<file path="config.mk">
export PLATFORM = asap7
export DESIGN_NAME = imem_access_ctrl
export DESIGN_NICKNAME = d
export VERILOG_FILES = /design/src/rtl/imem_access_ctrl.sv
export SDC_FILE = /design/constraint.sdc
export NUM_CORES = 1
export LEC_CHECK = 0
export BUFFER_PORTS_ARGS = -buffer_cell BUFx4_ASAP7_75t_R
export CAP_MARGIN = 20
export CORE_ASPECT_RATIO = 1.2
export CORE_UTILIZATION = 51
export CORNER = BC
export CTS_CLUSTER_DIAMETER = 5
export DETAILED_ROUTE_END_ITERATION = 7
export PLACE_DENSITY_LB_ADDON = 0.15
export SETUP_SLACK_MARGIN = 15.0
export SLEW_MARGIN = 20
export SYNTH_ARGS = -nofsm -noshare
export SYNTH_HDL_FRONTEND = slang
export SYNTH_SLANG_ARGS = --single-unit
</file>
<file path="constraint.sdc">
# times in ps, capacitances in fF
create_clock -name clk -period 330 [get_ports clk]
set_input_delay 66 -clock clk [delete_from_list [all_inputs] [get_ports clk]]
set_output_delay 66 -clock clk [all_outputs]
set_load 3 [all_outputs]
</file>
<file path="src/rtl/imem_access_ctrl.sv">
// imem_access_ctrl: round-robin fetch/loader arbiter and fixed-window sequencer for a single-port instruction memory
module imem_access_ctrl #(
   parameter int ADDR_W        = 32,
   parameter int DATA_W        = 32,
   parameter int MEM_SIZE      = 256,
   parameter int ACCESS_CYCLES = 2
) (
   input  logic              clk,
   input  logic              rst,
   input  logic              if_req,
   input  logic [ADDR_W-1:0] if_addr,
   input  logic              if_flush,
   output logic              if_valid,
   output logic [DATA_W-1:0] if_rdata,
   input  logic              ld_req,
   input  logic [ADDR_W-1:0] ld_addr,
   input  logic [DATA_W-1:0] ld_wdata,
   output logic              ld_done,
   output logic              err,
   output logic [ADDR_W-1:0] mem_addr,
   output logic [DATA_W-1:0] mem_wdata,
   output logic              mem_read,
   output logic              mem_write,
   input  logic [DATA_W-1:0] mem_rdata,
   output logic              busy
);
   typedef enum logic [1:0] {IDLE, ACCESS, RESP} state_t;
   localparam logic [ADDR_W-1:0] MAX_ADDR = ADDR_W'(MEM_SIZE - 4);
   localparam logic [3:0] CNT_INIT = 4'(ACCESS_CYCLES - 1);
   state_t state, state_nx;
   logic last_ld, wr, bad, cancel, drop;
   logic [3:0] cnt;
   logic [ADDR_W-1:0] addr_q, g_addr;
   logic [DATA_W-1:0] wdata_q, rdata_q;
   logic f_req, gnt_ld, gnt, legal;
   // a flush in the same cycle masks the fetch; the loader wins ties unless it won last time
   always_comb begin
      f_req  = if_req & ~if_flush;
      gnt_ld = ld_req & (~f_req | ~last_ld);
      gnt    = gnt_ld | f_req;
      g_addr = gnt_ld ? ld_addr : if_addr;
      legal  = (g_addr[1:0] == 2'b00) && (g_addr <= MAX_ADDR);
   end
   always_ff @(posedge clk or negedge rst) begin
      if (!rst) begin
         state   <= IDLE;
         last_ld <= 1'b0;
         wr      <= 1'b0;
         bad     <= 1'b0;
         cancel  <= 1'b0;
         cnt     <= '0;
         addr_q  <= '0;
         wdata_q <= '0;
         rdata_q <= '0;
      end else begin
         state  <= state_nx;
         cancel <= (state == ACCESS) & (cancel | (if_flush & ~wr));
         if (state == IDLE) cnt <= CNT_INIT;
         else if (cnt != '0) cnt <= cnt - 4'd1;
         if (state == IDLE && gnt) begin
            last_ld <= gnt_ld;
            wr      <= gnt_ld;
            bad     <= ~legal;
            addr_q  <= g_addr;
            if (gnt_ld) wdata_q <= ld_wdata;
            if (!gnt_ld && !legal) rdata_q <= '0;
         end
         if (state == ACCESS && cnt == '0 && !wr) rdata_q <= mem_rdata;
      end
   end
   always_comb
      state_nx = state == IDLE   ? (gnt ? (legal ? ACCESS : RESP) : IDLE) :
                 state == ACCESS ? (cnt == '0 ? RESP : ACCESS) : IDLE;
   // a flush landing in the response cycle itself still drops that response
   always_comb begin
      drop      = cancel | if_flush;
      busy      = state != IDLE;
      mem_read  = (state == ACCESS) & ~wr;
      mem_write = (state == ACCESS) & wr;
      if_valid  = (state == RESP) & ~wr & ~drop;
      ld_done   = (state == RESP) & wr;
      err       = (state == RESP) & bad & (wr | ~drop);
      mem_addr  = addr_q;
      mem_wdata = wdata_q;
      if_rdata  = rdata_q;
   end
endmodule

</file>
==> summary.txt, run 1 <==
Outcome
  – Outcome: finished, final reports clean

Detailed routing
  – Wire length per cell: roughly 1.9 µm
  – M4 wire len: 227 µm
  – DRC Markers: 0
  – M3 wire len: around 910 µm
  – Initial DRC count: 172
  – Routed WL: approximately 1.9 mm
  – Number of routed nets with antenna violations: 0
  – Vias per cell: roughly 6.4
  – Router iterations before antenna repair: 4
  – DR vias: roughly 6300
  – M2 wire length: approximately 600 µm

Final layout
  – Fillcell total: about 770
  – Multi-input gate area: approximately 29 µm²
  – Area grow syn2layout: 41.50%
  – ANT cells: 0
  – FF+latch area: 39.80 µm²
  – Non-Filler Instances: between 900 and 1000
  – Share of cells above drive strength 1: a little over two fifths
  – Final net count: roughly 1000

Place
  – RD Place Congestion: between 0.5 and 0.6
  – Post-DP HPWL: approximately 1.5 mm
  – I/O Buffers: ~230
  – Placed Cells: 967

Synth
  – Post-synth ARST share: between 90% and 100%
  – Ys Warns: 1
  – Synth area leaders: DFFASRHQNx1, AO21x1, INVx1
  – Main synth FF type: DFFASRHQNx1
  – Syn_area_per_cell: roughly 0.14 µm²
  – Most frequent cell after synthesis: INVx1
  – Area share of the largest cell type after synthesis: 51.97%
  – Seq/Total Area, Yosys: 51.97%
  – Cell Area, Synth: ~77 µm²
  – Synth cell count leaders: INVx1, DFFASRHQNx1, AO21x1, AND2x2, OA211x2
  – Post-synthesis cell count: between 500 and 600
  – Synthesized flop and latch total: 105
  – Post-synthesis cell type count: 25
  – Largest area contributor in the netlist: DFFASRHQNx1

STA
  – Slew @ Worst Pin: between 90 and 100 ps
  – Skew final: approximately 4.4 ps
  – Setup violators final: 0
  – Hold Slack: approximately 30 ps
  – FMAX: between 3000 and 4000 MHz
  – Relative slew slack: a little over two thirds
  – Fin crit share: 91.97%
  – Final slew viol count: 0
  – Min cycle time layout: between 300 and 400 ps
  – Setup tns final: 0 ps
  – Hold Violations, Final: 0
  – RSZ-0062 raised after global routing: no

Floorplan
  – Die Ht: between 15 and 20 µm
  – Top Ports: 235
  – Die width: between 10 and 15 µm
  – Die ar.: roughly 200 µm²
  – # rows: a little under 50
  – Core footprint: 147.2 µm²
  – Starting Density: about 52%

Global routing
  – First-pass GRT wire length: a little under 3 mm
  – Congestion Overflow GR: 0
  – Tot GR Track Use: approximately 11%
  – Pin count of the biggest net entering global routing: between 100 and 150
  – Vias in the first global route: 6135

Critical path
  – Worst Path Required: approximately 370 ps
  – Worst path arrival time: roughly 340 ps
  – CP Capture Type: register
  – Max FO, Critical Path: 32
  – CP startpoint kind: register
  – WS Path Type: reg2reg

Hold path
  – Worst hold-check path type: in2async

Clocking
  – CTS root buf: BUFx4
  – Clk sinks: between 100 and 150
  – Worst skew pair latency: between 40 and 50 ps
  – CTS resizes: 0
  – Setup bufs post-CTS: 0
  – CTS Hold Bufs: 0
  – Clk pin slew, worst setup/hold paths: about 23 ps
  – CTS HTree Levels: 3
  – CTS tree: built
  – Max Buffers Root-to-Sink: 2
  – Num CTS Buffers: 9

Power and ir drop
  – Leakage dissipation: approximately 59 nW
  – Cell area power density: about 11000 nW/µm²
  – Max VDD drop: about 6.5 mV

Run
  – Max_cap viols: 0
[worst max-delay path: stages (launching register included)]
cell and delay [ps]:
DFFASRHQNx1 58, INVx1 22, AO31x2 32, BUFx3 33, AO21x1 22, OR5x2 45, NAND3x2 37, OA211x2 27
[state kept, by name, summed over array words and instances (netlist names)]
name       flops
mem_addr      32
mem_wdata     32
if_rdata      32
bad            1
cancel         1
wr             1
state          2
cnt            4
[layer usage]
metal / vias up / share of wire (%) / track usage (%)
M2: 3244 / 32 / 23.71
M5: 2 / 7.5 / 5.575
M1: 2333 / - / -
M3: 531 / 48 / 22.11
M6: 0 / 0.053 / 0
M4: 144 / 12 / 4.209
M7: - / 0 / 0
[report_power, final]
group | internal (W) | switching, W | leakage, nW
registers | 0.000442 | 0.0000411 | 11.7
logic | 0.000249 | 0.000223 | 45.6
clock network | 0.000126 | 0.000157 | 1.47
[placed cells by master, fill, tap and decap left out, types with 4 or more instances in the layout]
cell type,instances
AND3x1,4
OR2x2,4
TIEHIx1,105
NOR2x1,33
BUFx3,8
OA21x2,28
AND2x2,52
BUFx4,243
DFFASRHQNx1,105
OR3x1,27
INVx1,112
AO21x1,72
OA211x2,40
AOI21x1,8
NAND2x1,10
OR4x1,14
[through the flow]
stage	cell area (µm²)	power [W]	utilization, %	setup slack [ps]
after floorplan	81.14	0.0007625	-	67.05
after global placement	106.2	0.0009595	72.19	22.18
after detailed placement	106.2	0.0009652	72.19	17.42
after CTS	108.1	0.001239	73.42	33.93
after global routing	108.4	0.001275	73.64	21.02
final	108.4	0.001237	73.64	26.50
[layout make-up]
| cell class | instances | area share (%) |
|---|---|---|
| Tap cell | 98 | 2.637 |
| Clock inverter | 3 | 0.2287 |
| Sequential cell | 105 | 36.73 |
| Timing Repair Buffer | 245 | 23.25 |
| Multi-Input combinational cell | 302 | 26.91 |
| Tie cell | 105 | 4.238 |
| Inverter | 113 | 4.574 |
| Clock buffer | 12 | 1.440 |
[cells by family (layout without fill, tap and decap cells)]
| family | after synthesis | count (layout) | synth area share [%] |
|---|---|---|---|
| AO/OA/AOI/OAI | 155 | 155 | 20.65 |
| buffers and inverters | 145 | 373 | 9.899 |
| flip-flops | 105 | 105 | 51.97 |
| other | 1 | 105 | 0.05711 |
| AND/OR/NAND/NOR | 147 | 147 | 17.42 |
[final timing paths]
check | slack [ps] | startpoint | cells past startpoint | end
setup / recovery | 26 | wr$_DFFE_PN0P_ | 7 | if_rdata[27]$_DFFE_PN0P_
hold / removal | 30 | rst | 1 | mem_addr[10]$_DFFE_PN0P_
setup reg to reg | 26 | wr$_DFFE_PN0P_ | 7 | if_rdata[27]$_DFFE_PN0P_
hold reg to reg | 40 | mem_addr[2]$_DFFE_PN0P_ | 1 | mem_addr[2]$_DFFE_PN0P_
max in group asynchronous | 228 | rst | 2 | mem_addr[18]$_DFFE_PN0P_
min in group clk | 33 | ld_wdata[17] | 2 | mem_wdata[17]$_DFFE_PN0P_
(Power assumes the default switching activity.)
==> run 2, diff against run 1 <==
--- a/config.mk
+++ b/config.mk
@@ -5,14 +5,15 @@
 export SDC_FILE = /design/constraint.sdc
 export NUM_CORES = 1
 export LEC_CHECK = 0
-export BUFFER_PORTS_ARGS = -buffer_cell BUFx4_ASAP7_75t_R
 export CAP_MARGIN = 20
 export CORE_ASPECT_RATIO = 1.2
-export CORE_UTILIZATION = 51
+export CORE_UTILIZATION = 55
 export CORNER = BC
 export CTS_CLUSTER_DIAMETER = 5
 export DETAILED_ROUTE_END_ITERATION = 7
+export DONT_BUFFER_PORTS = 1
 export PLACE_DENSITY_LB_ADDON = 0.15
+export RECOVER_POWER = 50
 export SETUP_SLACK_MARGIN = 15.0
 export SLEW_MARGIN = 20
 export SYNTH_ARGS = -nofsm -noshare
==> run 2 against run 1 <==
  * Hold slack worse by 23 ps
  * First-iteration DRC count is 35% lower
  * Routed wire length is 9.3% lower
  * Clock power is 9.2% lower
  * Combinational power is 37% lower
  * Utilization is 12 points lower
  * Clock-buffer cell count is 1 lower
  * Global-route usage is 0.66 points lower
  * Via count is 16% lower
  * Flip-flop and latch count stayed put
  * Total power is 16% lower
==> summary.txt, run 2 (synthesis results as in run 1) <==
Global routing
  – Pin count of the biggest net entering global routing: 81 (was 102)
  – Vias in the first global route: 4920 (was 6135)
  – Tot GR Track Use: 10.59% (was 11.25%)
  – First-pass GRT wire length: 2.588 mm (was 2.983 mm)
  – Congestion Overflow GR: 0 (unchanged)

Place
  – Post-DP HPWL: 1.277 mm (was 1.502 mm)
  – I/O Buffers: 0 (was 234)
  – Placed Cells: 727 (was 967)
  – RD Place Congestion: 0.5766 (was 0.5595)

Final layout
  – FF+latch area: 39.80 µm² (unchanged)
  – ANT cells: 0 (unchanged)
  – Final net count: 784 (was 1014)
  – Area grow syn2layout: 9.861% (was 41.50%)
  – Commonest non-fill, non-tap cell in the layout: INVx1 (was BUFx4)
  – Share of cells above drive strength 1: 24.39% (was 43.95%)
  – Fillcell total: 738 (was 767)
  – Multi-input gate area: 29.16 µm² (unchanged)
  – Non-Filler Instances: 750 (was 983)
  – Commonest cells after routing, fill and taps aside: INVx1, DFFASRHQNx1, TIEHIx1, AO21x1, AND2x2 (was BUFx4, INVx1, DFFASRHQNx1, TIEHIx1, AO21x1)

Detailed routing
  – Router iterations before antenna repair: 4 (unchanged)
  – Wire length per cell: 2.265 µm (was 1.906 µm)
  – DRC Markers: 0 (unchanged)
  – Initial DRC count: 112 (was 172)
  – Routed WL: 1.699 mm (was 1.874 mm)
  – Number of routed nets with antenna violations: 0 (unchanged)
  – M2 wire length: 527 µm (was 597 µm)
  – DR vias: 5225 (was 6254)
  – M3 wire len: 731 µm (was 906 µm)
  – Vias per cell: 6.967 (was 6.362)
  – M4 wire len: 280 µm (was 227 µm)

Floorplan
  – Die width: 12.77 µm (was 13.19 µm)
  – # rows: 47 (was 49)
  – Die ar.: 190.6 µm² (was 203.4 µm²)
  – Top Ports: 235 (unchanged)
  – Starting Density: 56.16% (was 52.04%)
  – Core footprint: 136.4 µm² (was 147.2 µm²)
  – Die Ht: 14.93 µm (was 15.42 µm)

STA
  – Skew final: 4.841 ps (was 4.378 ps)
  – Setup violators final: 0 (unchanged)
  – FMAX: 3330 MHz (was 3295 MHz)
  – Setup tns final: 0 ps (unchanged)
  – Hold Slack: 6.552 ps (was 29.91 ps)
  – Slew @ Worst Pin: 173.5 ps (was 97.05 ps)
  – Relative slew slack: 45.77% (was 69.67%)
  – Min cycle time layout: 300.3 ps (was 303.5 ps)
  – Hold Violations, Final: 0 (unchanged)
  – RSZ-0062 raised after global routing: no (unchanged)
  – Fin crit share: 91.00% (was 91.97%)
  – Final slew viol count: 0 (unchanged)

Critical path
  – CP startpoint kind: register (unchanged)
  – Worst path cell trace: INVx1 -> AO31x2 -> BUFx3 -> AO21x1 -> OR5x2 -> NAND3x2 -> OA211x2 (unchanged)
  – Max FO, Critical Path: 32 (unchanged)
  – Crit-path slowest cell: DFFASRHQNx1 (unchanged)
  – Worst setup path start: wr$_DFFE_PN0P_ (unchanged)
  – CP max stage delay: 58 ps (about the same)
  – Worst path arrival time: 335 ps (was 339 ps)
  – Worst Path Required: 365 ps (about the same)
  – CP Capture Type: register (unchanged)
  – WS Path Type: reg2reg (unchanged)
  – Flop2flop setup slack: 30 ps (was 26 ps)
  – R2R Path Start: wr$_DFFE_PN0P_ (unchanged)

Outcome
  – Outcome: finished, final reports clean (unchanged)

Clocking
  – Worst skew pair latency: 50 ps (was 49 ps)
  – CTS HTree Levels: 3 (unchanged)
  – CTS resizes: 0 (unchanged)
  – Clk sinks: 105 (unchanged)
  – Clk pin slew, worst setup/hold paths: 23 ps (about the same)
  – CTS tree: built (unchanged)
  – CTS root buf: BUFx4 (unchanged)
  – Max Buffers Root-to-Sink: 2 (unchanged)
  – Num CTS Buffers: 9 (unchanged)

Power and ir drop
  – P_int: 0.0006457 W (was 0.0008166 W)
  – Comb pwr share: 28.6% (was 38.1%)
  – Leakage dissipation: 39.30 nW (was 58.82 nW)
  – Switching share of power: 37.56% (was 33.97%)
  – Cell area power density: 12290 nW/µm² (was 11410 nW/µm²)
  – Sequential share of power: 46.6% (was 39.1%)
  – Max VDD drop: 5.942 mV (was 6.454 mV)
  – Clock power share: 24.8% (was 22.8%)
  – Switching power: 0.0003884 W (was 0.0004201 W)

Run
  – Max_cap viols: 0 (unchanged)

Hold path
  – Worst hold-check path type: in2async (unchanged)
==> run 2: what timing repair did <==
item / CTS / global route
hold endpoints to repair: 24 / 2
setup buffers: 0 / 0
hold buffers: 5 / 2
==> run 2: metrics by stage <==
step | instance area, µm² | worst slack, ps | utilization (%) | total power (W)
floorplan | 81.14 | 67.05 | - | 0.0007625
global placement | 82.01 | 45.63 | 60.14 | 0.0007816
detailed placement | 82.01 | 42.12 | 60.14 | 0.0007846
CTS | 84.00 | 37.92 | 61.60 | 0.001038
global route | 84.14 | 22.71 | 61.70 | 0.001069
finish | 84.14 | 29.71 | 61.70 | 0.001034
==> run 2: worst paths after layout <==
check                      cells after the start                         to
max                                            7   if_rdata[28]$_DFFE_PN0P_
min                                            0   if_rdata[30]$_DFFE_PN0P_
max reg2reg                                    7   if_rdata[28]$_DFFE_PN0P_
min reg2reg                                    1    mem_addr[6]$_DFFE_PN0P_
max in group asynchronous                      1  mem_wdata[30]$_DFFE_PN0P_
min in group clk                               1  mem_wdata[14]$_DFFE_PN0P_
==> run 2: cell type report <==
| class | count | area share (%) |
|---|---|---|
| flip-flops and latches | 105 | 47.31 |
| multi-input cells | 302 | 34.66 |
| inverters | 113 | 5.892 |
| tie cells | 105 | 5.458 |
| well taps | 94 | 3.258 |
| repair buffers | 15 | 1.508 |
| clock buffers | 11 | 1.386 |
| clock inverters | 5 | 0.5372 |
==> run 2: critical path, delay by kind of cell, from the launching register on <==
family	cells	cell delay, ps
buf+inv	2	55
simple gates	2	81
compound gates	3	79
flops	1	58
==> run 2: metal layers <==
metal / vias to the layer above / global-route usage, % / share of wire (%)
M7: - / 0 / 0
M5: 0 / 5.903 / 9.4
M1: 1873 / - / -
M6: 0 / 0 / 0
M2: 2720 / 21.88 / 31
M3: 490 / 18.96 / 43
M4: 142 / 6.211 / 16
==> run 2: power by group through the flow <==
stage | logic, W | clock network [W] | registers [W]
after floorplan | 0.000274 | 0 | 0.000489
after global placement | 0.000289 | 0 | 0.000493
after detailed placement | 0.000291 | 0 | 0.000494
after CTS | 0.000296 | 0.000260 | 0.000482
after global routing | 0.000309 | 0.000273 | 0.000486
final | 0.000295 | 0.000256 | 0.000482
==> run 3, diff against run 2 <==
--- a/config.mk
+++ b/config.mk
@@ -6,8 +6,10 @@
 export NUM_CORES = 1
 export LEC_CHECK = 0
 export CAP_MARGIN = 20
+export CELL_PAD_IN_SITES_DETAIL_PLACEMENT = 1
+export CELL_PAD_IN_SITES_GLOBAL_PLACEMENT = 2
 export CORE_ASPECT_RATIO = 1.2
-export CORE_UTILIZATION = 55
+export CORE_UTILIZATION = 39
 export CORNER = BC
 export CTS_CLUSTER_DIAMETER = 5
 export DETAILED_ROUTE_END_ITERATION = 7
==> run 3 against run 2 <==
  * Global-route usage down 1.7 points
  * Setup slack worse by 5.5 ps
  * Register-to-register slack got worse by 5 ps
  * Sequential share of layout area decreased by 0.40 points
  * Sequential power barely moved
  * Utilization shrank 18 points
  * Combinational power is essentially flat
  * Clock power increased by 14%
  * Clock skew down 1.8 ps
  * Critical path type unchanged
  * Largest cell class unchanged
==> summary.txt, run 3 (synthesis results as in run 1) <==
Floorplan
  – Die ar.: 256.6 µm² (was 190.6 µm²)
  – Core footprint: 192.7 µm² (was 136.4 µm²)
  – Die width: 14.79 µm (was 12.77 µm)
  – Top Ports: 235 (unchanged)
  – # rows: 56 (was 47)
  – Die Ht: 17.35 µm (was 14.93 µm)
  – Starting Density: 39.75% (was 56.16%)

Critical path
  – Worst Path Required: 367 ps (was 365 ps)
  – WS Path Type: reg2reg (unchanged)
  – CP Capture Type: register (unchanged)
  – R2R cell count: 7 (unchanged)
  – Crit-path slowest cell: DFFASRHQNx1 (unchanged)
  – R2R Path Start: wr$_DFFE_PN0P_ (unchanged)
  – Worst path cell trace: INVx1 -> AO31x2 -> OR4x1 -> AO22x1 -> OR5x2 -> NAND3x2 -> OA211x2 (was INVx1 -> AO31x2 -> BUFx3 -> AO21x1 -> OR5x2 -> NAND3x2 -> OA211x2)
  – Worst flop-to-flop path endpoint: if_rdata[14]$_DFFE_PN0P_ (was if_rdata[28]$_DFFE_PN0P_)
  – Max FO, Critical Path: 32 (unchanged)
  – Worst path arrival time: 343 ps (was 335 ps)
  – CP max stage delay: 58 ps (about the same)
  – CP startpoint kind: register (unchanged)
  – Flop2flop setup slack: 24 ps (was 30 ps)

Clocking
  – Clk pin slew, worst setup/hold paths: 24 ps (was 23 ps)
  – Clk sinks: 105 (unchanged)
  – CTS tree: built (unchanged)
  – CTS HTree Levels: 3 (unchanged)
  – Worst skew pair latency: 50 ps (about the same)
  – Setup bufs post-CTS: 0 (unchanged)
  – CTS root buf: BUFx4 (unchanged)
  – Max Buffers Root-to-Sink: 2 (unchanged)
  – Num CTS Buffers: 9 (unchanged)

Detailed routing
  – Number of routed nets with antenna violations: 0 (unchanged)
  – Routed WL: 1.888 mm (was 1.699 mm)
  – DRC Markers: 0 (unchanged)
  – M3 wire len: 802 µm (was 731 µm)
  – Initial DRC count: 153 (was 112)
  – Vias per cell: 6.842 (was 6.967)
  – M2 wire length: 623 µm (was 527 µm)
  – Router iterations before antenna repair: 4 (unchanged)
  – Wire length per cell: 2.471 µm (was 2.265 µm)
  – DR vias: 5227 (was 5225)
  – M4 wire len: 270 µm (was 280 µm)

Global routing
  – Pin count of the biggest net entering global routing: 61 (was 81)
  – First-pass GRT wire length: 2.824 mm (was 2.588 mm)
  – Tot GR Track Use: 8.853% (was 10.59%)
  – Vias in the first global route: 5207 (was 4920)
  – Congestion Overflow GR: 0 (unchanged)

Power and ir drop
  – Max VDD drop: 3.358 mV (was 5.942 mV)
  – Comb pwr share: 27.7% (was 28.6%)
  – Switching share of power: 37.95% (was 37.56%)
  – Switching power: 0.0004065 W (was 0.0003884 W)
  – Leakage dissipation: 39.35 nW (was 39.30 nW)
  – Sequential share of power: 45.0% (was 46.6%)
  – Clock power share: 27.3% (was 24.8%)
  – Cell area power density: 12620 nW/µm² (was 12290 nW/µm²)
  – P_int: 0.0006647 W (was 0.0006457 W)

Final layout
  – Final net count: 780 (was 784)
  – Commonest cells after routing, fill and taps aside: INVx1, DFFASRHQNx1, TIEHIx1, AO21x1, AND2x2 (unchanged)
  – Share of cells above drive strength 1: 23.93% (was 24.39%)
  – Commonest non-fill, non-tap cell in the layout: INVx1 (unchanged)
  – Fillcell total: 1239 (was 738)
  – ANT cells: 0 (unchanged)
  – Area grow syn2layout: 10.79% (was 9.861%)

Place
  – I/O Buffers: 0 (unchanged)
  – Post-DP HPWL: 1.406 mm (was 1.277 mm)
  – RD Place Congestion: 0.5726 (was 0.5766)

STA
  – Fin crit share: 92.65% (was 91.00%)
  – Min cycle time layout: 305.8 ps (was 300.3 ps)
  – Hold Slack: 3.831 ps (was 6.552 ps)
  – Slew @ Worst Pin: 213.3 ps (was 173.5 ps)
  – Relative slew slack: 33.34% (was 45.77%)
  – RSZ-0062 raised after global routing: no (unchanged)
  – Skew final: 3.017 ps (was 4.841 ps)
  – Final slew viol count: 0 (unchanged)
  – Setup violators final: 0 (unchanged)
  – Setup tns final: 0 ps (unchanged)
  – FMAX: 3271 MHz (was 3330 MHz)
  – Hold Violations, Final: 0 (unchanged)

Hold path
  – Worst hold-check path type: in2async (unchanged)

Outcome
  – Outcome: finished, final reports clean (unchanged)

Run
  – Max_cap viols: 0 (unchanged)
==> run 3: power by group through the flow <==
stage / Combinational, W / Sequential [W] / Clock, W
6_report: 0.000297 / 0.000482 / 0.000292
3_3_place_gp: 0.000292 / 0.000493 / 0
5_1_grt: 0.000312 / 0.000486 / 0.000311
2_1_floorplan: 0.000274 / 0.000489 / 0
3_5_place_dp: 0.000294 / 0.000494 / 0
4_1_cts: 0.000301 / 0.000483 / 0.000298
==> run 3: worst max-delay path: cells and delay by family, from the launching register on <==
family,cells,cell delay (ps)
AO/OA/AOI/OAI,3,80
buffers and inverters,1,21
flip-flops,1,58
AND/OR/NAND/NOR,3,116
==> run 3: what timing repair did <==
item | CTS | global route
hold endpoints to repair | 60 | 0
hold buffers | 2 | 0
resized for setup | 0 | 0
==> run 3: worst max path at each step <==
| stage | startpoint | endpoint | slack (ps) | depth (start not counted) |
|---|---|---|---|---|
| after floorplan | if_req | if_rdata[10]$_DFFE_PN0P_ | 67 | 9 |
| after global placement | if_flush | if_rdata[16]$_DFFE_PN0P_ | 35 | 7 |
| after detailed placement | if_flush | if_rdata[5]$_DFFE_PN0P_ | 30 | 7 |
| after CTS | wr$_DFFE_PN0P_ | if_rdata[28]$_DFFE_PN0P_ | 28 | 7 |
| after global routing | wr$_DFFE_PN0P_ | if_rdata[14]$_DFFE_PN0P_ | 16 | 7 |
| final | wr$_DFFE_PN0P_ | if_rdata[14]$_DFFE_PN0P_ | 24 | 7 |
==> run 3: final cells by class <==
type                    instances  area [µm²]  area share (%)
multi-input cells             302       29.16           34.36
well taps                     112       3.266           3.849
flip-flops and latches        105       39.80           46.91
clock inverters                 5      0.7582          0.8935
clock buffers                  11       1.327           1.564
inverters                     113       4.957           5.842
tie cells                     105       4.593           5.412
repair buffers                 11      0.9914           1.168
==> run 3: layer usage <==
layer | up-vias | track usage, % | share of wire, %
M3 | 388 | 15.89 | 42
M4 | 158 | 4.970 | 14
M5 | 0 | 5.564 | 10
M2 | 2816 | 17.89 | 33
M7 | - | 0 | 0
M6 | 0 | 0 | 0
M1 | 1865 | - | -
==> run 3: metrics by stage <==
step	std cells	power (W)	instance area [µm²]	util (%)	setup WS [ps]
global placement	746	0.0007850	82.62	42.88	34.90
finish	764	0.001071	84.86	44.04	24.25
floorplan	657	0.0007625	81.14	-	67.05
CTS	764	0.001082	84.86	44.04	28.04
detailed placement	746	0.0007876	82.62	42.88	30.01
global route	764	0.001109	84.86	44.04	16.48
